The PDK used here is ASAP7 with modified .lib files: the timing, capacitance and power values were changed, while the .lef, .gds and wire RC files are unchanged. All results below are for the modified .lib, and differ from what the original PDK gives.

File: config.mk
export PLATFORM = asap7
export DESIGN_NAME = if_stage
export DESIGN_NICKNAME = d
export VERILOG_FILES = /design/src/rtl/if_stage.sv
export SDC_FILE = /design/constraint.sdc
export NUM_CORES = 1
export LEC_CHECK = 0
export ABC_AREA = 1
export BC_NLDM_LIB_FILES = /design/modified/asap7sc7p5t_AO_RVT_FF_nldm_211120.lib /design/modified/asap7sc7p5t_INVBUF_RVT_FF_nldm_220122.lib /design/modified/asap7sc7p5t_OA_RVT_FF_nldm_211120.lib /design/modified/asap7sc7p5t_SIMPLE_RVT_FF_nldm_211120.lib /design/modified/asap7sc7p5t_SEQ_RVT_FF_nldm_220123.lib
export BUFFER_PORTS_ARGS = -buffer_cell BUFx4_ASAP7_75t_R
export CORE_MARGIN = 1
export CORE_UTILIZATION = 42
export CORNER = BC
export DETAILED_ROUTE_END_ITERATION = 8
export PLACE_DENSITY = 0.63
export SETUP_SLACK_MARGIN = 50.0
export SLEW_MARGIN = 20
export SYNTH_ARGS = -nofsm -noshare
export SYNTH_HDL_FRONTEND = slang
export SYNTH_SLANG_ARGS = --single-unit
File: constraint.sdc
# times in ps, capacitances in fF
create_clock -name clock -period 325 [get_ports clock]
set_clock_uncertainty 10 [all_clocks]
set_input_delay 16.25 -clock clock [delete_from_list [all_inputs] [get_ports clock]]
set_output_delay 16.25 -clock clock [all_outputs]
set_load 2 [all_outputs]
File: src/rtl/if_stage.sv
// Instruction-fetch stage with IF/ID pipeline register for the PoliRISC-V core.
// It owns the PC, the instruction-memory read handshake and a one-entry hold buffer.
//
// state | meaning
// IDLE  | no request outstanding, waiting for stall_if to drop
// REQ   | request outstanding, returned data is accepted
// DROP  | request outstanding, returned data is discarded because a redirect occurred
// HOLD  | one returned instruction is parked until decode frees up
module if_stage #(
  parameter int                   DATA_SIZE = 32,
  parameter logic [DATA_SIZE-1:0] RESET_PC  = '0,
  parameter logic [31:0]          NOP_INST  = 32'h00000013
) (
  input  logic                 clock,
  input  logic                 reset,
  input  logic                 stall_if,
  input  logic                 stall_id,
  input  logic                 flush_id,
  input  logic                 redirect_en,
  input  logic [DATA_SIZE-1:0] redirect_pc,
  output logic                 mem_rd_en,
  output logic [DATA_SIZE-1:0] mem_addr,
  input  logic                 mem_ack,
  input  logic [31:0]          mem_rd_dat,
  output logic [31:0]          inst_id,
  output logic [DATA_SIZE-1:0] pc_id,
  output logic [DATA_SIZE-1:0] pc_plus_4_id,
  output logic                 valid_id
);

  typedef enum logic [1:0] {IDLE, REQ, DROP, HOLD} state_t;

  state_t               state, state_next;
  logic [DATA_SIZE-1:0] pc, pc_next, mem_addr_next;
  logic [DATA_SIZE-1:0] redirect_tgt, addr_plus_4;
  logic [31:0]          hold_inst, load_inst;
  logic [DATA_SIZE-1:0] hold_pc, load_pc;
  logic                 load, capture;

  assign redirect_tgt = redirect_pc & ~DATA_SIZE'(3);
  assign addr_plus_4  = mem_addr + DATA_SIZE'(4);

  always_ff @(posedge clock) begin
    if (reset) state <= IDLE;
    else       state <= state_next;
  end

  always_comb begin
    state_next = state;
    case (state)
      IDLE: if (!stall_if) state_next = REQ;
      REQ: begin
        if (mem_ack && redirect_en) state_next = REQ;
        else if (mem_ack && !stall_id) state_next = stall_if ? IDLE : REQ;
        else if (mem_ack) state_next = HOLD;
        else if (redirect_en) state_next = DROP;
      end
      DROP: if (mem_ack) state_next = REQ;
      HOLD: begin
        if (redirect_en) state_next = IDLE;
        else if (!stall_id) state_next = stall_if ? IDLE : REQ;
      end
      default: state_next = IDLE;
    endcase
  end

  always_comb begin
    pc_next       = pc;
    mem_addr_next = mem_addr;
    load          = 1'b0;
    load_inst     = hold_inst;
    load_pc       = hold_pc;
    capture       = 1'b0;
    case (state)
      IDLE: begin
        if (redirect_en) pc_next = redirect_tgt;
        if (!stall_if) mem_addr_next = redirect_en ? redirect_tgt : pc;
      end
      REQ: begin
        if (mem_ack && redirect_en) begin
          mem_addr_next = redirect_tgt;
          pc_next       = redirect_tgt;
        end else if (mem_ack) begin
          pc_next = addr_plus_4;
          if (!stall_id) begin
            load      = 1'b1;
            load_inst = mem_rd_dat;
            load_pc   = mem_addr;
            if (!stall_if) mem_addr_next = addr_plus_4;
          end else begin
            capture = 1'b1;
          end
        end else if (redirect_en) begin
          pc_next = redirect_tgt;
        end
      end
      DROP: begin
        // A redirect landing on the same cycle as the ack must win over the stale pc.
        if (redirect_en) pc_next = redirect_tgt;
        if (mem_ack) mem_addr_next = redirect_en ? redirect_tgt : pc;
      end
      HOLD: begin
        if (redirect_en) begin
          pc_next = redirect_tgt;
        end else if (!stall_id) begin
          load = 1'b1;
          if (!stall_if) mem_addr_next = pc;
        end
      end
      default: ;
    endcase
  end

  always_ff @(posedge clock) begin
    if (reset) begin
      pc        <= RESET_PC;
      mem_addr  <= RESET_PC;
      mem_rd_en <= 1'b0;
      hold_inst <= NOP_INST;
      hold_pc   <= '0;
    end else begin
      pc        <= pc_next;
      mem_addr  <= mem_addr_next;
      mem_rd_en <= (state_next == REQ) || (state_next == DROP);
      if (capture) begin
        hold_inst <= mem_rd_dat;
        hold_pc   <= mem_addr;
      end
    end
  end

  // IF/ID priority: reset > flush > stall > load; otherwise insert a bubble.
  always_ff @(posedge clock) begin
    if (reset) begin
      inst_id      <= NOP_INST;
      pc_id        <= '0;
      pc_plus_4_id <= '0;
      valid_id     <= 1'b0;
    end else if (flush_id) begin
      inst_id  <= NOP_INST;
      valid_id <= 1'b0;
    end else if (stall_id) begin
      valid_id <= valid_id;
    end else if (load) begin
      inst_id      <= load_inst;
      pc_id        <= load_pc;
      pc_plus_4_id <= load_pc + DATA_SIZE'(4);
      valid_id     <= 1'b1;
    end else begin
      valid_id <= 1'b0;
    end
  end

endmodule
File: asap7_excerpts/config.mk
# Some lines of asap7/config.mk
# The design's config.mk overrides what is set with ?=.
export DONT_USE_CELLS          = *x1p*_ASAP7* *xp*_ASAP7*
export DONT_USE_CELLS          += SDF* ICG*
export MIN_ROUTING_LAYER       ?= M2
export MIN_CLK_ROUTING_LAYER   ?= M4
export MAX_ROUTING_LAYER       ?= M7
File: asap7_excerpts/tech.lef
# Some lines of asap7/lef/asap7_tech_1x_201209.lef
LAYER M1
  TYPE ROUTING ;
  DIRECTION VERTICAL ;
  PITCH 0.036 ;
  WIDTH 0.018 ;
END M1
LAYER M2
  TYPE ROUTING ;
  DIRECTION HORIZONTAL ;
  WIDTH 0.018 ;
  PITCH 0.045 0.036 ;
END M2
LAYER M3
  TYPE ROUTING ;
  DIRECTION VERTICAL ;
  PITCH 0.036 ;
  WIDTH 0.018 ;
END M3
LAYER M4
  TYPE ROUTING ;
  DIRECTION HORIZONTAL ;
  PITCH 0.048 ;
  WIDTH 0.024 ;
END M4
LAYER M5
  TYPE ROUTING ;
  DIRECTION VERTICAL ;
  PITCH 0.048 ;
  WIDTH 0.024 ;
END M5
LAYER M6
  TYPE ROUTING ;
  DIRECTION HORIZONTAL ;
  PITCH 0.064 ;
  WIDTH 0.032 ;
END M6
LAYER M7
  TYPE ROUTING ;
  DIRECTION VERTICAL ;
  PITCH 0.064 ;
  WIDTH 0.032 ;
  TYPE ROUTING ;
  DIRECTION VERTICAL ;
END M7
# Some lines of asap7/lef/asap7sc7p5t_28_R_1x_220121a.lef
SITE asap7sc7p5t
  CLASS CORE ;
  SIZE 0.054 BY 0.270 ;
END asap7sc7p5t
File: asap7_excerpts/setRC.tcl
# Some lines of asap7/setRC.tcl
# kohm/um and fF/um, for estimates until the routed wires are extracted.
set_layer_rc -layer M2 -resistance 4.62311E-02 -capacitance 1.84542E-01
set_layer_rc -layer M3 -resistance 3.63251E-02 -capacitance 1.53955E-01
set_layer_rc -layer M4 -resistance 2.03083E-02 -capacitance 1.89434E-01
set_layer_rc -layer M5 -resistance 1.93005E-02 -capacitance 1.71593E-01
set_layer_rc -layer M6 -resistance 1.18619E-02 -capacitance 1.76146E-01
set_layer_rc -layer M7 -resistance 1.25311E-02 -capacitance 1.47030E-01
set_wire_rc -signal -resistance 3.23151E-02 -capacitance 1.73323E-01
set_wire_rc -clock -resistance 5.13971E-02 -capacitance 1.44549E-01
File: asap7_excerpts/modified/cells.lib
/* Modified .lib (not the original ASAP7 values) */
/* An excerpt, not the whole library; the values are the modified ones that the flow read. It holds,
   for a selection of cell families, the type with the most total area after synthesis (run 1). Some
   cells of the worst setup path after synthesis (run 1) are included. Delay tables are given for
   some arcs of that path, cut to the rows and columns near its slews and loads. The other tables
   are samples, cut to their first index points. All files have the units and conditions of the
   first. Other cells, attributes and tables are omitted. */
/* /design/modified/asap7sc7p5t_AO_RVT_FF_nldm_211120.lib (modified) */
library (asap7sc7p5t_AO_RVT_FF_nldm_211120) {
  delay_model : table_lookup;
  capacitive_load_unit (1,ff);
  leakage_power_unit : "1pW";
  time_unit : "1ps";
  voltage_unit : "1V";
  nom_voltage : 0.77;
  lu_table_template (delay_template_7x7_x1) {
    variable_1 : input_net_transition;
    variable_2 : total_output_net_capacitance;
  }
  cell (AO21x1_ASAP7_75t_R) {
    area : 0.08748;
    leakage_power () {
      value : 134.505;
    }
    pin (Y) {
      direction : output;
      function : "(A1 * A2) + (B)";
      max_capacitance : 46.08;
      timing () {
        related_pin : "A1";
        timing_sense : positive_unate;
        timing_type : combinational;
        cell_rise (delay_template_7x7_x1) {
          index_1 ("5, 10");
          index_2 ("0.72, 1.44");
          values ( \
            "9.96746, 11.8062", \
            "10.6772, 12.519" \
          );
        }
      }
    }
    pin (A1) {
      direction : input;
      capacitance : 0.483606;
      rise_capacitance : 0.483606;
      fall_capacitance : 0.477046;
    }
    pin (A2) {
      direction : input;
      capacitance : 0.494655;
      rise_capacitance : 0.494655;
      fall_capacitance : 0.494521;
    }
    pin (B) {
      direction : input;
      capacitance : 0.494881;
      rise_capacitance : 0.488918;
      fall_capacitance : 0.494881;
    }
  }
}
/* /design/modified/asap7sc7p5t_INVBUF_RVT_FF_nldm_220122.lib (modified) */
library (asap7sc7p5t_INVBUF_RVT_FF_nldm_211120) {
  lu_table_template (delay_template_7x7_x1) {
    variable_1 : input_net_transition;
    variable_2 : total_output_net_capacitance;
  }
  power_lut_template (power_template_7x7_x1) {
    variable_1 : input_transition_time;
    variable_2 : total_output_net_capacitance;
  }
  cell (BUFx12f_ASAP7_75t_R) {
    area : 0.26244;
    pin (Y) {
      direction : output;
      function : "A";
      max_capacitance : 368.64;
      timing () {
        related_pin : "A";
        timing_sense : positive_unate;
        timing_type : combinational;
        cell_rise (delay_template_7x7_x1) {
          index_1 ("10, 20");
          index_2 ("11.52, 23.04");
          values ( \
            "14.691, 17.8068", \
            "17.1254, 20.2543" \
          );
        }
      }
    }
    pin (A) {
      direction : input;
      capacitance : 2.34158;
      rise_capacitance : 2.34158;
      fall_capacitance : 2.33722;
    }
  }
  cell (BUFx2_ASAP7_75t_R) {
    area : 0.0729;
    leakage_power () {
      value : 92.1973;
    }
    pin (Y) {
      direction : output;
      function : "A";
      max_capacitance : 92.16;
    }
    pin (A) {
      direction : input;
      capacitance : 0.519338;
      rise_capacitance : 0.519338;
      fall_capacitance : 0.519035;
    }
  }
  cell (INVx1_ASAP7_75t_R) {
    area : 0.04374;
    leakage_power () {
      value : 29.3546;
    }
    pin (Y) {
      direction : output;
      function : "!A";
      max_capacitance : 46.08;
      internal_power () {
        related_pin : "A";
        rise_power (power_template_7x7_x1) {
          index_1 ("5, 10, 20");
          index_2 ("0.72, 1.44, 2.88");
          values ( \
            "0.157675, 0.162391, 0.16626", \
            "0.151814, 0.154652, 0.157525", \
            "0.153861, 0.15497, 0.155896" \
          );
        }
      }
    }
    pin (A) {
      direction : input;
      capacitance : 0.492276;
      rise_capacitance : 0.492248;
      fall_capacitance : 0.492276;
    }
  }
  cell (INVx5_ASAP7_75t_R) {
    area : 0.10206;
    pin (Y) {
      direction : output;
      function : "!A";
      max_capacitance : 184.32;
      timing () {
        related_pin : "A";
        timing_sense : negative_unate;
        timing_type : combinational;
        cell_rise (delay_template_7x7_x1) {
          index_1 ("5, 10, 20");
          index_2 ("2.88, 5.76");
          values ( \
            "2.89131, 3.87569", \
            "3.6891, 4.90616", \
            "4.81334, 6.43281" \
          );
        }
      }
    }
    pin (A) {
      direction : input;
      capacitance : 2.32446;
      rise_capacitance : 2.32446;
      fall_capacitance : 2.31993;
    }
  }
}
/* /design/modified/asap7sc7p5t_OA_RVT_FF_nldm_211120.lib (modified) */
library (asap7sc7p5t_OA_RVT_FF_nldm_211120) {
  lu_table_template (delay_template_7x7_x1) {
    variable_1 : input_net_transition;
    variable_2 : total_output_net_capacitance;
  }
  power_lut_template (power_template_7x7_x1) {
    variable_1 : input_transition_time;
    variable_2 : total_output_net_capacitance;
  }
  cell (OA21x2_ASAP7_75t_R) {
    area : 0.10206;
    leakage_power () {
      value : 111.289;
    }
    pin (Y) {
      direction : output;
      function : "(A1 * B) + (A2 * B)";
      max_capacitance : 92.16;
      timing () {
        related_pin : "A1";
        timing_sense : positive_unate;
        timing_type : combinational;
        cell_rise (delay_template_7x7_x1) {
          index_1 ("5, 10, 20");
          index_2 ("1.44, 2.88");
          values ( \
            "15.6223, 18.15", \
            "17.0821, 19.6103", \
            "19.8808, 22.383" \
          );
        }
      }
      internal_power () {
        related_pin : "B";
        when : "(!A1 * A2)";
        rise_power (power_template_7x7_x1) {
          index_1 ("5, 10, 20");
          index_2 ("1.44, 2.88");
          values ( \
            "0.267531, 0.279912", \
            "0.260261, 0.27182", \
            "0.254401, 0.262673" \
          );
        }
      }
    }
    pin (A1) {
      direction : input;
      capacitance : 0.51942;
      rise_capacitance : 0.512501;
      fall_capacitance : 0.51942;
    }
    pin (A2) {
      direction : input;
      capacitance : 0.544732;
      rise_capacitance : 0.544732;
      fall_capacitance : 0.544674;
    }
    pin (B) {
      direction : input;
      capacitance : 0.53451;
      rise_capacitance : 0.53451;
      fall_capacitance : 0.528572;
    }
  }
}
/* /design/modified/asap7sc7p5t_SIMPLE_RVT_FF_nldm_211120.lib (modified) */
library (asap7sc7p5t_SIMPLE_RVT_FF_nldm_250407) {
  lu_table_template (delay_template_7x7) {
    variable_1 : input_net_transition;
    variable_2 : total_output_net_capacitance;
  }
  cell (AND3x1_ASAP7_75t_R) {
    area : 0.08748;
    cell_leakage_power : 69.6409;
    leakage_power () {
      value : 69.6409;
    }
    pin (Y) {
      direction : output;
      function : "(A * B * C)";
      max_capacitance : 46.08;
      timing () {
        related_pin : "B";
        timing_sense : positive_unate;
        timing_type : combinational;
        cell_rise (delay_template_7x7) {
          index_1 ("5, 10, 20");
          index_2 ("0.72, 1.44, 2.88");
          values ( \
            "11.573, 13.3701, 16.4399", \
            "12.2258, 14.0178, 17.0905", \
            "13.5097, 15.3116, 18.3906" \
          );
        }
      }
    }
    pin (A) {
      direction : input;
      capacitance : 0.437726;
      rise_capacitance : 0.437123;
      fall_capacitance : 0.437726;
    }
    pin (B) {
      direction : input;
      capacitance : 0.410339;
      rise_capacitance : 0.410339;
      fall_capacitance : 0.402855;
    }
    pin (C) {
      direction : input;
      capacitance : 0.432429;
      rise_capacitance : 0.432429;
      fall_capacitance : 0.42443;
    }
  }
  cell (NAND2x1_ASAP7_75t_R) {
    area : 0.08748;
    cell_leakage_power : 55.4973;
    leakage_power () {
      value : 55.4973;
    }
    pin (Y) {
      direction : output;
      function : "(!A) + (!B)";
      max_capacitance : 46.08;
    }
    pin (A) {
      direction : input;
      capacitance : 0.830815;
      rise_capacitance : 0.830815;
      fall_capacitance : 0.804889;
    }
    pin (B) {
      direction : input;
      capacitance : 0.832023;
      rise_capacitance : 0.830784;
      fall_capacitance : 0.832023;
    }
  }
  cell (NAND2x2_ASAP7_75t_R) {
    area : 0.1458;
    pin (Y) {
      direction : output;
      function : "(!A) + (!B)";
      max_capacitance : 92.16;
      timing () {
        related_pin : "B";
        timing_sense : negative_unate;
        timing_type : combinational;
        cell_rise (delay_template_7x7) {
          index_1 ("10, 20");
          index_2 ("1.44, 2.88, 5.76");
          values ( \
            "6.57607, 8.33478, 11.6627", \
            "8.44135, 10.7608, 14.4569" \
          );
        }
      }
    }
    pin (A) {
      direction : input;
      capacitance : 1.6163;
      rise_capacitance : 1.6163;
      fall_capacitance : 1.56787;
    }
    pin (B) {
      direction : input;
      capacitance : 1.71076;
      rise_capacitance : 1.70782;
      fall_capacitance : 1.71076;
    }
  }
  cell (NOR2x1_ASAP7_75t_R) {
    area : 0.08748;
    cell_leakage_power : 48.1665;
    leakage_power () {
      value : 48.1665;
    }
    pin (Y) {
      direction : output;
      function : "(!A * !B)";
      max_capacitance : 46.08;
    }
    pin (A) {
      direction : input;
      capacitance : 1.10033;
      rise_capacitance : 1.06328;
      fall_capacitance : 1.10033;
    }
    pin (B) {
      direction : input;
      capacitance : 1.11523;
      rise_capacitance : 1.11523;
      fall_capacitance : 1.11325;
    }
  }
  cell (NOR2x2_ASAP7_75t_R) {
    area : 0.1458;
    pin (Y) {
      direction : output;
      function : "(!A * !B)";
      max_capacitance : 92.16;
      timing () {
        related_pin : "A";
        timing_sense : negative_unate;
        timing_type : combinational;
        cell_rise (delay_template_7x7) {
          index_1 ("10, 20");
          index_2 ("1.44, 2.88, 5.76");
          values ( \
            "7.22835, 9.02412, 12.4332", \
            "8.62503, 10.7731, 14.5565" \
          );
        }
      }
    }
    pin (A) {
      direction : input;
      capacitance : 2.12939;
      rise_capacitance : 2.05917;
      fall_capacitance : 2.12939;
    }
    pin (B) {
      direction : input;
      capacitance : 2.24885;
      rise_capacitance : 2.24885;
      fall_capacitance : 2.24458;
    }
  }
  cell (OR2x2_ASAP7_75t_R) {
    area : 0.08748;
    cell_leakage_power : 100.391;
    leakage_power () {
      value : 100.391;
    }
    pin (Y) {
      direction : output;
      function : "(A) + (B)";
      max_capacitance : 92.16;
      timing () {
        related_pin : "A";
        timing_sense : positive_unate;
        timing_type : combinational;
        cell_rise (delay_template_7x7) {
          index_1 ("5, 10");
          index_2 ("1.44, 2.88, 5.76");
          values ( \
            "15.5692, 18.1365, 22.6623", \
            "17.2704, 19.831, 24.3652" \
          );
        }
      }
    }
    pin (A) {
      direction : input;
      capacitance : 0.413366;
      rise_capacitance : 0.404288;
      fall_capacitance : 0.413366;
    }
    pin (B) {
      direction : input;
      capacitance : 0.41187;
      rise_capacitance : 0.41187;
      fall_capacitance : 0.411459;
    }
  }
  cell (XOR2x2_ASAP7_75t_R) {
    area : 0.16038;
    cell_leakage_power : 168.76;
    leakage_power () {
      value : 168.76;
    }
    pin (Y) {
      direction : output;
      function : "(A * !B) + (!A * B)";
      max_capacitance : 92.16;
      timing () {
        related_pin : "A";
        timing_sense : non_unate;
        timing_type : combinational;
        cell_rise (delay_template_7x7) {
          index_1 ("5, 10, 20");
          index_2 ("1.44, 2.88");
          values ( \
            "18.7767, 20.8782", \
            "19.9694, 22.0742", \
            "22.0438, 24.1503" \
          );
        }
      }
    }
    pin (A) {
      direction : input;
      capacitance : 0.926118;
      rise_capacitance : 0.854409;
      fall_capacitance : 0.926118;
    }
    pin (B) {
      direction : input;
      capacitance : 1.00602;
      rise_capacitance : 1.00602;
      fall_capacitance : 0.999936;
    }
  }
}
/* /design/modified/asap7sc7p5t_SEQ_RVT_FF_nldm_220123.lib (modified) */
library (asap7sc7p5t_SEQ_RVT_FF_nldm_220123) {
  lu_table_template (delay_template_7x7) {
    variable_1 : input_net_transition;
    variable_2 : total_output_net_capacitance;
  }
  power_lut_template (passive_power_template_7x1) {
    variable_1 : input_transition_time;
  }
  cell (DFFHQNx1_ASAP7_75t_R) {
    area : 0.2916;
    leakage_power () {
      value : 126.586;
    }
    pin (QN) {
      direction : output;
      function : "IQN";
      max_capacitance : 46.08;
      timing () {
        related_pin : "CLK";
        timing_sense : non_unate;
        timing_type : rising_edge;
        cell_fall (delay_template_7x7) {
          index_1 ("5, 10");
          index_2 ("0.72, 1.44");
          values ( \
            "30.2877, 33.6417", \
            "31.7212, 35.0781" \
          );
        }
      }
    }
    pin (CLK) {
      direction : input;
      capacitance : 0.459369;
      rise_capacitance : 0.455355;
      fall_capacitance : 0.459369;
      internal_power () {
        when : "(!D * !QN)";
        fall_power (passive_power_template_7x1) {
          index_1 ("5, 10, 20");
          values ( \
            "0.773734, 0.767489, 0.76193" \
          );
        }
      }
    }
    pin (D) {
      direction : input;
      capacitance : 0.546788;
      rise_capacitance : 0.546788;
      fall_capacitance : 0.544945;
    }
    ff (IQN,IQNN) {
      clocked_on : "CLK";
      next_state : "!D";
    }
  }
}
The following results are with the modified .lib, not the original.
### Word-level counts from Yosys, hierarchy flattened

Cells that the tools add are included.

* register bits after elaboration: 228
* output and inout port bits: 130
* bits of input ports: 71

* bitwise gates (word level): 2
* reductions and logical operators: 10
* multiplexer cells: 41
* equal/unequal tests: 13
* add/sub/neg operators: 2

Operators by type and width (count)
* $mux 32: 19
* $pmux 32 s4: 1
* $add 32x3->32 const B: 2
* $pmux 32 s2: 1
* $mux 2: 8
* $mux 1: 10
* $ne 2x2->1 const B: 5
* $ne 3x3->1 const B: 3
* $pmux 2 s4: 1
* $reduce_and 8->1: 1
* $eq 2x2->1 const B: 3
* $eq 2x1->1 const B: 2
* $reduce_and 3->1: 1
* $reduce_or 3->1: 1
* $logic_and 1x1->1: 2
* $logic_not 2->1: 1
* $not 1->1: 2
* $pmux 1 s2: 1
* $reduce_and 2->1: 1
* $reduce_or 2->1: 1
* $logic_not 1->1: 1
* $logic_or 1x1->1: 1

### Longest topological paths before layout

Gate-level depths: netlist (run 1).

* depth in word-level cells: 7
* gate-level depth with buffers: 15
* depth with buffers taken out: 12

### Worst setup path after synthesis (run 1)

No wires, ideal clock.

* path type: flip-flop to flip-flop
* from: register state[0]
* to: register pc_plus_4_id[20]
* setup slack: 113.4 ps
* period minus slack after synthesis: 211.6 ps
* arrival time: 187.7 ps
* setup time: 13.9 ps
* stages on the path, launching flop included: 15
* path through: DFFHQNx1 BUFx6f INVx5 AND3x1 BUFx6f BUFx12f NAND3x1 NAND2x2 NAND2x2 NOR2x2 AND3x1 BUFx6f AO21x1 AND3x1 BUFx6f

* cells in the longest elaborated chain, start to end: 3
* elaborated cells between the ends (all ways): 6
* classes of those cells: 1 x add/sub; 2 x eq/ne; 2 x mux; 1 x reduce/logical

RTL lines
* start: declaration: line 33 `state_t state, state_next;`
* start signal: assignment: line 45 `else state <= state_next;`
* $eq 2x1->1 or $eq 2x2->1 (tied branches): line 74 `case (state)`
* $mux 32 or $pmux 1 s2 (tied branches): line 74
* $add 32x3->32 or $reduce_and 3->1 (tied branches)
* end signal: assignment: line 147 `pc_plus_4_id <= load_pc + DATA_SIZE'(4);`
* end: declaration: line 27 `output logic [DATA_SIZE-1:0] pc_plus_4_id,`

Several ways; a longest one is shown, not always the timed one.
A chain may end at the register's enable or synchronous reset.

### Final worst setup path (run 1)

* from: register state[0]
* to: register mem_addr[14]

* cells in the longest elaborated chain, start to end: 3
* elaborated cells between the ends (all ways): 14
* classes of those cells: 11 x eq/ne; 1 x mux; 2 x reduce/logical

RTL lines
* $eq 2x1->1 (tied with other cells): line 74
* $ne 3x3->1 (no line) or $ne 2x2->1 (tied branches)
* $reduce_and 8->1 (no line)
* end signal: assignment: line 123 `mem_addr <= mem_addr_next;`
* end: declaration: line 22 `output logic [DATA_SIZE-1:0] mem_addr,`

Several ways; a longest one is shown, not always the timed one.

### Cells and area after synthesis (run 1), for the excerpt's cell types

Cells by type
* DFFHQNx1: count 226, area of all instances 65.902 µm²
* OA21x2: count 160, area of all instances 16.330 µm²
* INVx1: count 314, area of all instances 13.734 µm²
* NAND2x1: count 148, area of all instances 12.947 µm²
* AO21x1: count 147, area of all instances 12.860 µm²
* BUFx2: count 125, area of all instances 9.112 µm²
* AND3x1: count 94, area of all instances 8.223 µm²
* NOR2x1: count 87, area of all instances 7.611 µm²
* XOR2x2: count 20, area of all instances 3.208 µm²
* NAND2x2: count 9, area of all instances 1.312 µm²
* NOR2x2: count 5, area of all instances 0.729 µm²
* BUFx12f: count 2, area of all instances 0.525 µm²
* OR2x2: count 4, area of all instances 0.350 µm²
* INVx5: count 1, area of all instances 0.102 µm²
* other types (22): count 446, area of all instances 56.643 µm²
* total: count 1788, area of all instances 209.588 µm²

### Slew, load and delay along the worst setup path after synthesis (run 1)

No wires, ideal clock.

* path type: flip-flop to flip-flop
* clock arrival at the launching flip-flop: 0.0 ps

Arc by arc
* DFFHQNx1: timing arc CLK to QN, edge in and out rise to fall, slew at the input 0.0 ps, fanout 1, load capacitance 1.20 fF, arc delay 31.1 ps
* BUFx6f: timing arc A to Y, edge in and out fall to fall, slew at the input 14.9 ps, fanout 10, load capacitance 7.41 fF, arc delay 16.8 ps
* INVx5: timing arc A to Y, edge in and out fall to rise, slew at the input 9.6 ps, fanout 6, load capacitance 4.52 fF, arc delay 4.3 ps
* AND3x1: timing arc A to Y, edge in and out rise to rise, slew at the input 5.1 ps, fanout 1, load capacitance 1.20 fF, arc delay 12.3 ps
* BUFx6f: timing arc A to Y, edge in and out rise to rise, slew at the input 8.3 ps, fanout 4, load capacitance 6.97 fF, arc delay 14.1 ps
* BUFx12f: timing arc A to Y, edge in and out rise to rise, slew at the input 10.0 ps, fanout 10, load capacitance 12.03 fF, arc delay 14.8 ps
* NAND3x1: timing arc A to Y, edge in and out rise to fall, slew at the input 10.4 ps, fanout 2, load capacitance 2.49 fF, arc delay 8.7 ps
* NAND2x2: timing arc B to Y, edge in and out fall to rise, slew at the input 14.1 ps, fanout 4, load capacitance 4.09 fF, arc delay 10.8 ps
* NAND2x2: timing arc B to Y, edge in and out rise to fall, slew at the input 15.7 ps, fanout 3, load capacitance 3.72 fF, arc delay 8.6 ps
* NOR2x2: timing arc A to Y, edge in and out fall to rise, slew at the input 11.3 ps, fanout 4, load capacitance 1.64 fF, arc delay 7.7 ps
* AND3x1: timing arc B to Y, edge in and out rise to rise, slew at the input 8.8 ps, fanout 1, load capacitance 1.20 fF, arc delay 13.3 ps
* BUFx6f: timing arc A to Y, edge in and out rise to rise, slew at the input 8.3 ps, fanout 6, load capacitance 4.88 fF, arc delay 13.0 ps
* AO21x1: timing arc A1 to Y, edge in and out rise to rise, slew at the input 8.0 ps, fanout 1, load capacitance 0.44 fF, arc delay 9.7 ps
* AND3x1: timing arc A to Y, edge in and out rise to rise, slew at the input 5.0 ps, fanout 1, load capacitance 1.20 fF, arc delay 12.3 ps
* BUFx6f: timing arc A to Y, edge in and out rise to rise, slew at the input 8.2 ps, fanout 1, load capacitance 0.55 fF, arc delay 10.5 ps

* arrival time: 187.7 ps
* data required time: 301.1 ps
* setup slack: 113.4 ps

The following results are with the modified .lib, not the original.
==> impl_metrics.toml, run 1 <==
[power_and_ir_drop]
p_leak_uw = 0.163
p_per_area_mw_per_mm2 = 10100
vdd_drop_max_v = 0.00497

[cts]
clk_latency_ps = 63
path_clk_slew_ps = 16
cts-root-buf = "BUFx8"
tritoncts = "done"
cts_made_buffers = 15
cts_setup_buffers = 0
htreeDepth = 1
cts_buffer_depth = 3
cts_sinks = 226

[worst_setup_path]
worst_setup_path_start_kind = "flop"
worstPathArrival_ps = 311
rr_endpoint = "mem_addr[14]"
cp.required_ps = 372
reg2reg_depth = 11
crit_type = "flop to flop"
reg2reg_from = "state[0]"
endpoint_kind = "flop"
worst-path-max-fanout = 36
ff2ff_setup_slack_ps = 61

[min_path]
whs_endpoint = "mem_addr[16]"
holdCritPathClass = "input pin to flop"
min_path_cells = 6
holdCritStartpoint = "redirect_pc[16]"

[yosys]
syn_inst = 1788
ys_seq_area_frac = 0.314
synth_area_sq_um = 210
synthArstFlopShare = 0
synth_top_area_frac = 0.314
synth_warnings = 1
synth.avg_cell_area_sq_um = 0.117
synth_ff_type = "DFFHQNx1"
synth.ff_latch_count = 226
synth.area.top_cells = "DFFHQNx1 31%, OA21x2 7.8%, INVx1 6.6%"
netlist.top_cell.by_area = "DFFHQNx1"
synthDistinctLibCells = 36
synth_nets = 1859

[placement]
port_buffers = 198
place.gp.congestion = 0.554
dp_hpwl_um = 3600
place_area_sq_um = 225
place_ws_ps = 64.0

[timing]
finalCritPeriodShare = 0.813
layout_setup_ws_ps = 60.9
setup_violations = 0
relSlewSlack = 0.630
period_minus_slack_ps = 264
hold_violations = 0
max_freq_mhz = 3790
drv_slew = 0
worst_pin_slew_ps = 119
tns_ps = 0
grt_setup_unrepaired = "false"

[floorplan]
initial_core_util = 0.424
die_x_um = 24.3
io_pins = 201
dieHeight_um = 24.3
row_count = 82
core_area_sq_um = 494
dieArea_sq_um = 592

[global_routing]
grt_usage = 0.106
grt_pass1_wl_um = 8140
grt_overflow = 0
grt_pass1_vias = 15500
grt_max_degree = 64

[routing]
drtIter0Drc = 245
drc_errors = 0
dr_wl_m4_um = 479
dr.pass1.iters = 4
post_drt_via_cell_ratio = 7.20
wl_m3_um = 2570
via_count = 16500
drt-m2-wl_um = 2130
drt-wirelength-per-cell_um = 2.31
wirelength_um = 5320
antenna_left = 0

[cells_and_area]
drive_gt1_frac = 0.382
area_growth_pct = 18.6
design_area_sq_um = 248
n_antenna_cell = 0
finalNetCount = 2197

[outcome]
status = "completed"

[job]
drv_cap = 0
## worst max path at each step
stage          slack (ps)          endpoint      from  cells after the start
6_report               61      mem_addr[14]  state[0]                     11
5_1_grt                58      mem_addr[17]  state[0]                     11
4_1_cts                52      mem_addr[14]  state[0]                     11
3_5_place_dp           64       mem_addr[9]  state[0]                     10
3_3_place_gp           63       mem_addr[9]  state[0]                     10
2_1_floorplan         113  pc_plus_4_id[20]  state[0]                     14
## critical path: stages, from the launching register on
cell,delay (ps)
DFFHQNx1,48
BUFx3,29
NOR2x1,18
NAND2x1,17
INVx1,9
AO21x1,21
NOR2x2,23
INVx3,21
AOI211x1,13
BUFx2,15
AOI221x1,8
BUFx2,16
## synthesized netlist by cell type (4+ instances only)
cell type,instances
AOI21x1,106
OR2x2,4
BUFx3,17
AO221x1,10
AND3x1,94
NOR2x2,5
BUFx6f,7
OA211x2,29
AND4x1,10
OAI22x1,8
BUFx2,125
AO22x1,7
AND2x2,80
INVx1,314
AOI211x1,9
NOR2x1,87
DFFHQNx1,226
NAND2x1,148
INVx2,6
OAI21x1,43
OA21x2,160
AO21x1,147
AOI221x1,40
AOI22x1,10
NAND2x2,9
NAND3x1,49
XOR2x2,20
## through the flow
| step | hold WS, ps | instances | total power (uW) | utilization |
|---|---|---|---|---|
| floorplan | 7.58 | 1788 | 1670 | - |
| global placement | 21.9 | 2021 | 1790 | 0.455 |
| detailed placement | 22.0 | 2021 | 1790 | 0.455 |
| CTS | 0.148 | 2297 | 2510 | 0.503 |
| global route | 0.815 | 2299 | 2570 | 0.503 |
| finish | 0.686 | 2299 | 2500 | 0.503 |
## cells in the final DEF, fill, tap and decap left out, drive strengths merged
cell type  count
CKINVDC        1
OA221          2
AO22           7
OR4            1
AOI21        106
OA21         160
AOI22         10
AND4          10
OA22           3
NAND3         51
AO21         147
DFFHQN       226
OAI22          8
BUF          488
AND2          80
AO221         10
AOI221        40
XOR2          20
OA211         29
XNOR2          2
AOI211         9
OR3            3
INV          331
OR2            4
OAI21         43
AND3          94
NOR2          93
NAND2        157
## registers in the layout, indices dropped and copies added, names as in the netlist
register / count
pc_id: 32
mem_rd_en: 1
hold_pc: 32
state: 2
hold_inst: 32
valid_id: 1
pc_plus_4_id: 30
mem_addr: 32
pc: 32
inst_id: 32
## power by group
part,switching [uW],internal [uW],leakage [uW]
clock network,364,318,0.00509
logic,324,265,0.127
registers,32.2,1200,0.0309
total,721,1780,0.163
## cell families after synthesis
| kind of cell | share of synthesized area |
|---|---|
| flops | 0.314 |
| compound gates | 0.313 |
| simple gates | 0.229 |
| buf+inv | 0.127 |
| xor+xnor | 0.0168 |
## layout make-up
class / count / area [sq um]
fillers: 2554 / 245
multi-input cells: 1089 / 117
flip-flops and latches: 226 / 65.9
repair buffers: 473 / 41.1
inverters: 321 / 14.2
well taps: 164 / 4.78
clock buffers: 15 / 4.37
clock inverters: 11 / 0.948
## per-layer routing
| metal | global-route usage | vias up |
|---|---|---|
| M6 | 0 | 0 |
| M7 | 0 | - |
| M3 | 0.219 | 954 |
| M2 | 0.257 | 8950 |
| M1 | - | 6487 |
| M4 | 0.0217 | 154 |
| M5 | 0.0169 | 2 |
## repair_timing
action / in CTS / in global routing
hold endpoints to repair: 142 / 1
gates resized for setup: 0 / 1
endpoints found under the setup margin: 0 / 4
hold buffers: 250 / 1
(Power assumes the default switching activity.)
==> run 2: changes to the inputs <==
ABC_AREA = 0   (was 1)
PLACE_DENSITY = 0.65   (was 0.63)
clock period = 230 ps   (was 325 ps; I/O delays follow)
The following results are with the modified .lib, not the original.
==> impl_metrics.toml, run 2 <==
[outcome]
status = "finished with violations"
violations = "setup timing"

[cts]
path_clk_slew_ps = 14
tritoncts = "done"
cts-root-buf = "BUFx8"
cts_buffer_depth = 3
cts_made_buffers = 15
cts_sinks = 226
htreeDepth = 1
clk_latency_ps = 60

[floorplan]
io_pins = 201
die_x_um = 23.3
dieArea_sq_um = 544
core_area_sq_um = 448
initial_core_util = 0.427
dieHeight_um = 23.3
row_count = 78

[cells_and_area]
design_area_sq_um = 254
stdcell_count = 2157
final_common_cell = "BUFx2"
drive_gt1_frac = 0.586
finalNetCount = 2064
area_growth_pct = 33.1
n_antenna_cell = 0
mostFrequentLayoutCells = "229 x BUFx2, 226 x DFFHQNx1, 202 x BUFx4"

[worst_setup_path]
crit_path_cell_trace = "OR5x1 -> OR3x2 -> OR3x1 -> BUFx3 -> OR2x2 -> XNOR2x2 -> AO21x1 -> OA211x2"
crit_family = "simple AND/OR/NAND/NOR gates"
ff2ff_setup_slack_ps = -17
reg2reg_depth = 8
reg2reg_from = "mem_addr[5]"
cpMaxStageDelayCell = "OR5x1"
cp_slowest_stage_delay_ps = 43
worst-path-buf-inv = 1
rr_endpoint = "mem_addr[29]"
worst_setup_path_start_kind = "flop"
endpoint_kind = "flop"
crit_type = "flop to flop"
worstPathArrival_ps = 291
worst-path-max-fanout = 6
cp.required_ps = 274

[min_path]
whs_endpoint = "hold_inst[16]"
holdCritPathClass = "input pin to flop"
min_path_cells = 5
holdCritStartpoint = "mem_rd_dat[16]"

[routing]
antenna_left = 0
drt-wirelength-per-cell_um = 2.44
drtIter0Drc = 405
dr.pass1.iters = 6
wirelength_um = 5270
via_count = 15900
drc_errors = 0
post_drt_via_cell_ratio = 7.36

[timing]
worst_pin_slew_ps = 112
hold_violations = 0
drv_slew = 0
tns_ps = -254
grt_setup_unrepaired = "true"
finalCritPeriodShare = 1.08
setup_violations = 35
layout_setup_ws_ps = -17.3
max_freq_mhz = 4040
period_minus_slack_ps = 247
relSlewSlack = 0.649

[yosys]
synth_nets = 1670
netlist.top_cell.by_area = "DFFHQNx1"
netlist_top_cells_count = "279 x BUFx2, 226 x DFFHQNx1, 188 x OA211x2"
synth_warnings = 1
synth.ff_latch_count = 226
synthDistinctLibCells = 36
synth.area.top_cells = "DFFHQNx1 34%, OA211x2 11%, BUFx2 11%"
syn_inst = 1599
synth_top_area_frac = 0.345
synth.avg_cell_area_sq_um = 0.120
synth_area_sq_um = 191
ys_seq_area_frac = 0.345
synthArstFlopShare = 0
yosysMostFrequentCell = "BUFx2"
synth_ff_type = "DFFHQNx1"

[placement]
place_ws_ps = -15.2
place_area_sq_um = 207
dp_hpwl_um = 3400
port_buffers = 198
place_inst = 1786
place.gp.congestion = 0.562

[global_routing]
grt_overflow = 0
grt_usage = 0.113
grt_pass1_wl_um = 7840
grt_pass1_vias = 14300
grt_max_degree = 78

[power_and_ir_drop]
p_per_area_mw_per_mm2 = 13800
power_uw = 3510
p_leak_uw = 0.200
vdd_drop_max_v = 0.00780

[job]
drv_cap = 0
[run 2: cells by family after synthesis]
group                  count (synthesis)  share of synthesized area
AO/OA/AOI/OAI                        456                      0.271
buffers and inverters                452                      0.149
AND/OR/NAND/NOR                      417                      0.196
flip-flops                           226                      0.345
XOR/XNOR                              48                     0.0405
[run 2: worst reg2reg max path, stage delays in order (launching register included)]
cell,delay [ps]
DFFHQNx1,35
OR5x1,43
OR3x2,36
OR3x1,30
BUFx3,17
OR2x2,18
XNOR2x2,15
AO21x1,11
OA211x2,26
[run 2: repair_timing]
item                                    CTS  global route
pin swaps                               120            64
hold endpoints to repair                139             0
endpoints found under the setup margin  220           222
resized for setup                       196            77
setup buffers                            67            12
gates cloned                             36             4
hold buffers                            227             0
[run 2: stage by stage]
step | util | hold WS, ps
after floorplan | - | 4.32
after global placement | 0.462 | 21.9
after detailed placement | 0.462 | 21.8
after CTS | 0.555 | 0.0300
after global routing | 0.568 | 0.145
final | 0.568 | 2.55
[run 2: where the power goes]
| part | internal, uW | switching (uW) |
|---|---|---|
| Clock | 449 | 512 |
| Sequential | 1670 | 37.8 |
| Combinational | 459 | 381 |
| Total | 2570 | 931 |
[run 2: final cells by class]
cell class / count / area, sq um
clock inverters: 10 / 0.933
fillers: 2322 / 194
well taps: 156 / 4.55
inverters: 165 / 7.28
repair buffers: 657 / 67.3
flip-flops and latches: 226 / 65.9
multi-input cells: 928 / 104
clock buffers: 15 / 4.37
[run 2: how the worst max path moves through the flow]
stage,from,endpoint,slack [ps],cells after the start
6_report,mem_addr[5],mem_addr[29],-17,8
5_1_grt,state[0],pc_plus_4_id[23],-18,8
2_1_floorplan,mem_addr[2],mem_addr[27],-30,9
3_3_place_gp,mem_addr[6],mem_addr[29],-14,8
4_1_cts,mem_addr[6],mem_addr[29],-11,8
3_5_place_dp,mem_addr[6],mem_addr[29],-15,8
[run 2: layer usage]
| metal | track usage | wire, um | up-vias |
|---|---|---|---|
| M6 | 0 | 1 | 0 |
| M2 | 0.279 | 2030 | 8556 |
| M1 | - | - | 6047 |
| M7 | 0 | 0 | - |
| M5 | 0.0259 | 197 | 2 |
| M3 | 0.223 | 2460 | 1075 |
| M4 | 0.0256 | 585 | 188 |
==> run 3: changes to the inputs <==
REMOVE_ABC_BUFFERS = 1   (was not set)
The following results are with the modified .lib, not the original.
==> impl_metrics.toml, run 3 (synthesis gave the netlist of run 2 again) <==
[outcome]
status = "finished with violations"
violations = "setup timing"

[cts]
cts_sinks = 226
clk_latency_ps = 61
path_clk_slew_ps = 16
cts_made_buffers = 15
cts-root-buf = "BUFx8"
tritoncts = "done"
htreeDepth = 1
cts_buffer_depth = 3

[routing]
post_drt_via_cell_ratio = 7.49
antenna_left = 0
wirelength_um = 5400
drc_errors = 0
drtIter0Drc = 412
via_count = 16100
dr.pass1.iters = 4
drt-wirelength-per-cell_um = 2.52

[global_routing]
grt_pass1_vias = 14000
grt_pass1_wl_um = 7360
grt.busiest_layer = "M2"
global_route.usage.m4 = 0.0215
grtUsagem2 = 0.256
grt_overflow = 0
grt_usage = 0.105
grt_max_degree = 52
use_m3 = 0.213

[cells_and_area]
post-route-util = 0.560
drive_gt1_frac = 0.571
final_common_cell = "BUFx2"
area_growth_pct = 31.3
n_antenna_cell = 0
nFillCells = 2178
finalNetCount = 2053
mostFrequentLayoutCells = "230 x BUFx2, 226 x DFFHQNx1, 208 x BUFx4"

[power_and_ir_drop]
p_leak_uw = 0.197
comb_power_share = 0.233
switching_share = 0.267
vdd_drop_max_v = 0.00727
power_frac_seq = 0.486
clkPwrFrac = 0.280
p_int_uw = 2560
p_per_area_mw_per_mm2 = 13900
p_switching_uw = 932

[worst_setup_path]
worst-path-max-fanout = 8
rr_endpoint = "pc_plus_4_id[23]"
crit_type = "flop to flop"
endpoint_kind = "flop"
ff2ff_setup_slack_ps = -17
reg2reg_from = "state[0]"
reg2reg_depth = 8
worstPathArrival_ps = 287
cp.required_ps = 270
worst_setup_path_start_kind = "flop"

[floorplan]
initial_core_util = 0.427
row_count = 78
die_x_um = 23.3
dieArea_sq_um = 544
core_area_sq_um = 448
io_pins = 201
dieHeight_um = 23.3

[timing]
drv_slew = 0
period_minus_slack_ps = 247
grt_setup_unrepaired = "true"
worst_pin_slew_ps = 121
hold_violations = 0
tns_ps = -696
setup_violations = 102
finalCritPeriodShare = 1.08
max_freq_mhz = 4040
hold_ws_ps = 1.65
layout_setup_ws_ps = -17.5
relSlewSlack = 0.621

[min_path]
min_path_cells = 5
holdCritPathClass = "input pin to flop"
holdCritStartpoint = "mem_rd_dat[6]"
whs_endpoint = "hold_inst[6]"

[placement]
place_ws_ps = -23.7
place.gp.congestion = 0.582
dp_hpwl_um = 3280
port_buffers = 198

[job]
drv_cap = 0
run 3: cell types whose count changed in the layout (fill, tap and decap cells not counted), moves of 6 or more:
cell    change
BUFx4       +6
BUFx4f      -8
NOR2x2     -28
NOR2x1     +27
run 3: worst max-delay path, stage by stage, from the launching register on:
cell      delay (ps)
DFFHQNx1          36
OR3x2             37
BUFx6f            19
OR4x1             29
AND2x2            11
OR4x1             39
OR3x1             30
XNOR2x1           13
AOI21x1            6
run 3: layout make-up:
type | count | area (sq um) | area share
tap | 156 | 4.55 | 0.0181
inverter | 165 | 7.25 | 0.0289
multi-input combinational | 924 | 102 | 0.405
timing repair buffer | 650 | 66.2 | 0.264
clock buffer | 15 | 4.37 | 0.0174
clock inverter | 10 | 1.01 | 0.00401
sequential | 226 | 65.9 | 0.263
run 3: repair_timing:
action	CTS	global route
setup endpoints to repair	219	220
hold endpoints to repair	143	2
gates resized for setup	31	215
hold buffers	226	2
pin swaps	64	98
cloned	1	37
setup buffers	10	57
run 3: how the worst max path moves through the flow:
stage | from | to | cells after the start
after floorplan | state[1] | hold_inst[10] | 4
after global placement | mem_addr[6] | mem_addr[31] | 7
after detailed placement | mem_addr[6] | mem_addr[31] | 7
after CTS | state[0] | pc_plus_4_id[23] | 8
after global routing | state[0] | pc_plus_4_id[27] | 8
final | state[0] | pc_plus_4_id[23] | 8
run 3: power by group through the flow:
stage | registers (uW) | logic [uW] | clock network, uW
finish | 1700 | 817 | 980
global route | 1700 | 846 | 1030
CTS | 1700 | 730 | 983
detailed placement | 1750 | 652 | 0
global placement | 1750 | 649 | 0
floorplan | 1760 | 412 | 0
run 3: routing by layer:
metal  vias to the layer above  routed length, um
M6                           0                  0
M4                         201                581
M7                           -                  0
M3                        1171               2640
M1                        6020                  -
M5                           0                179
M2                        8672               2000
run 3: stage by stage:
| step | std cells | area [sq um] | total power, uW |
|---|---|---|---|
| after global placement | 1788 | 207 | 2400 |
| final | 2146 | 251 | 3500 |
| after detailed placement | 1788 | 207 | 2400 |
| after floorplan | 1312 | 170 | 2170 |
| after CTS | 2050 | 231 | 3410 |
| after global routing | 2146 | 251 | 3570 |
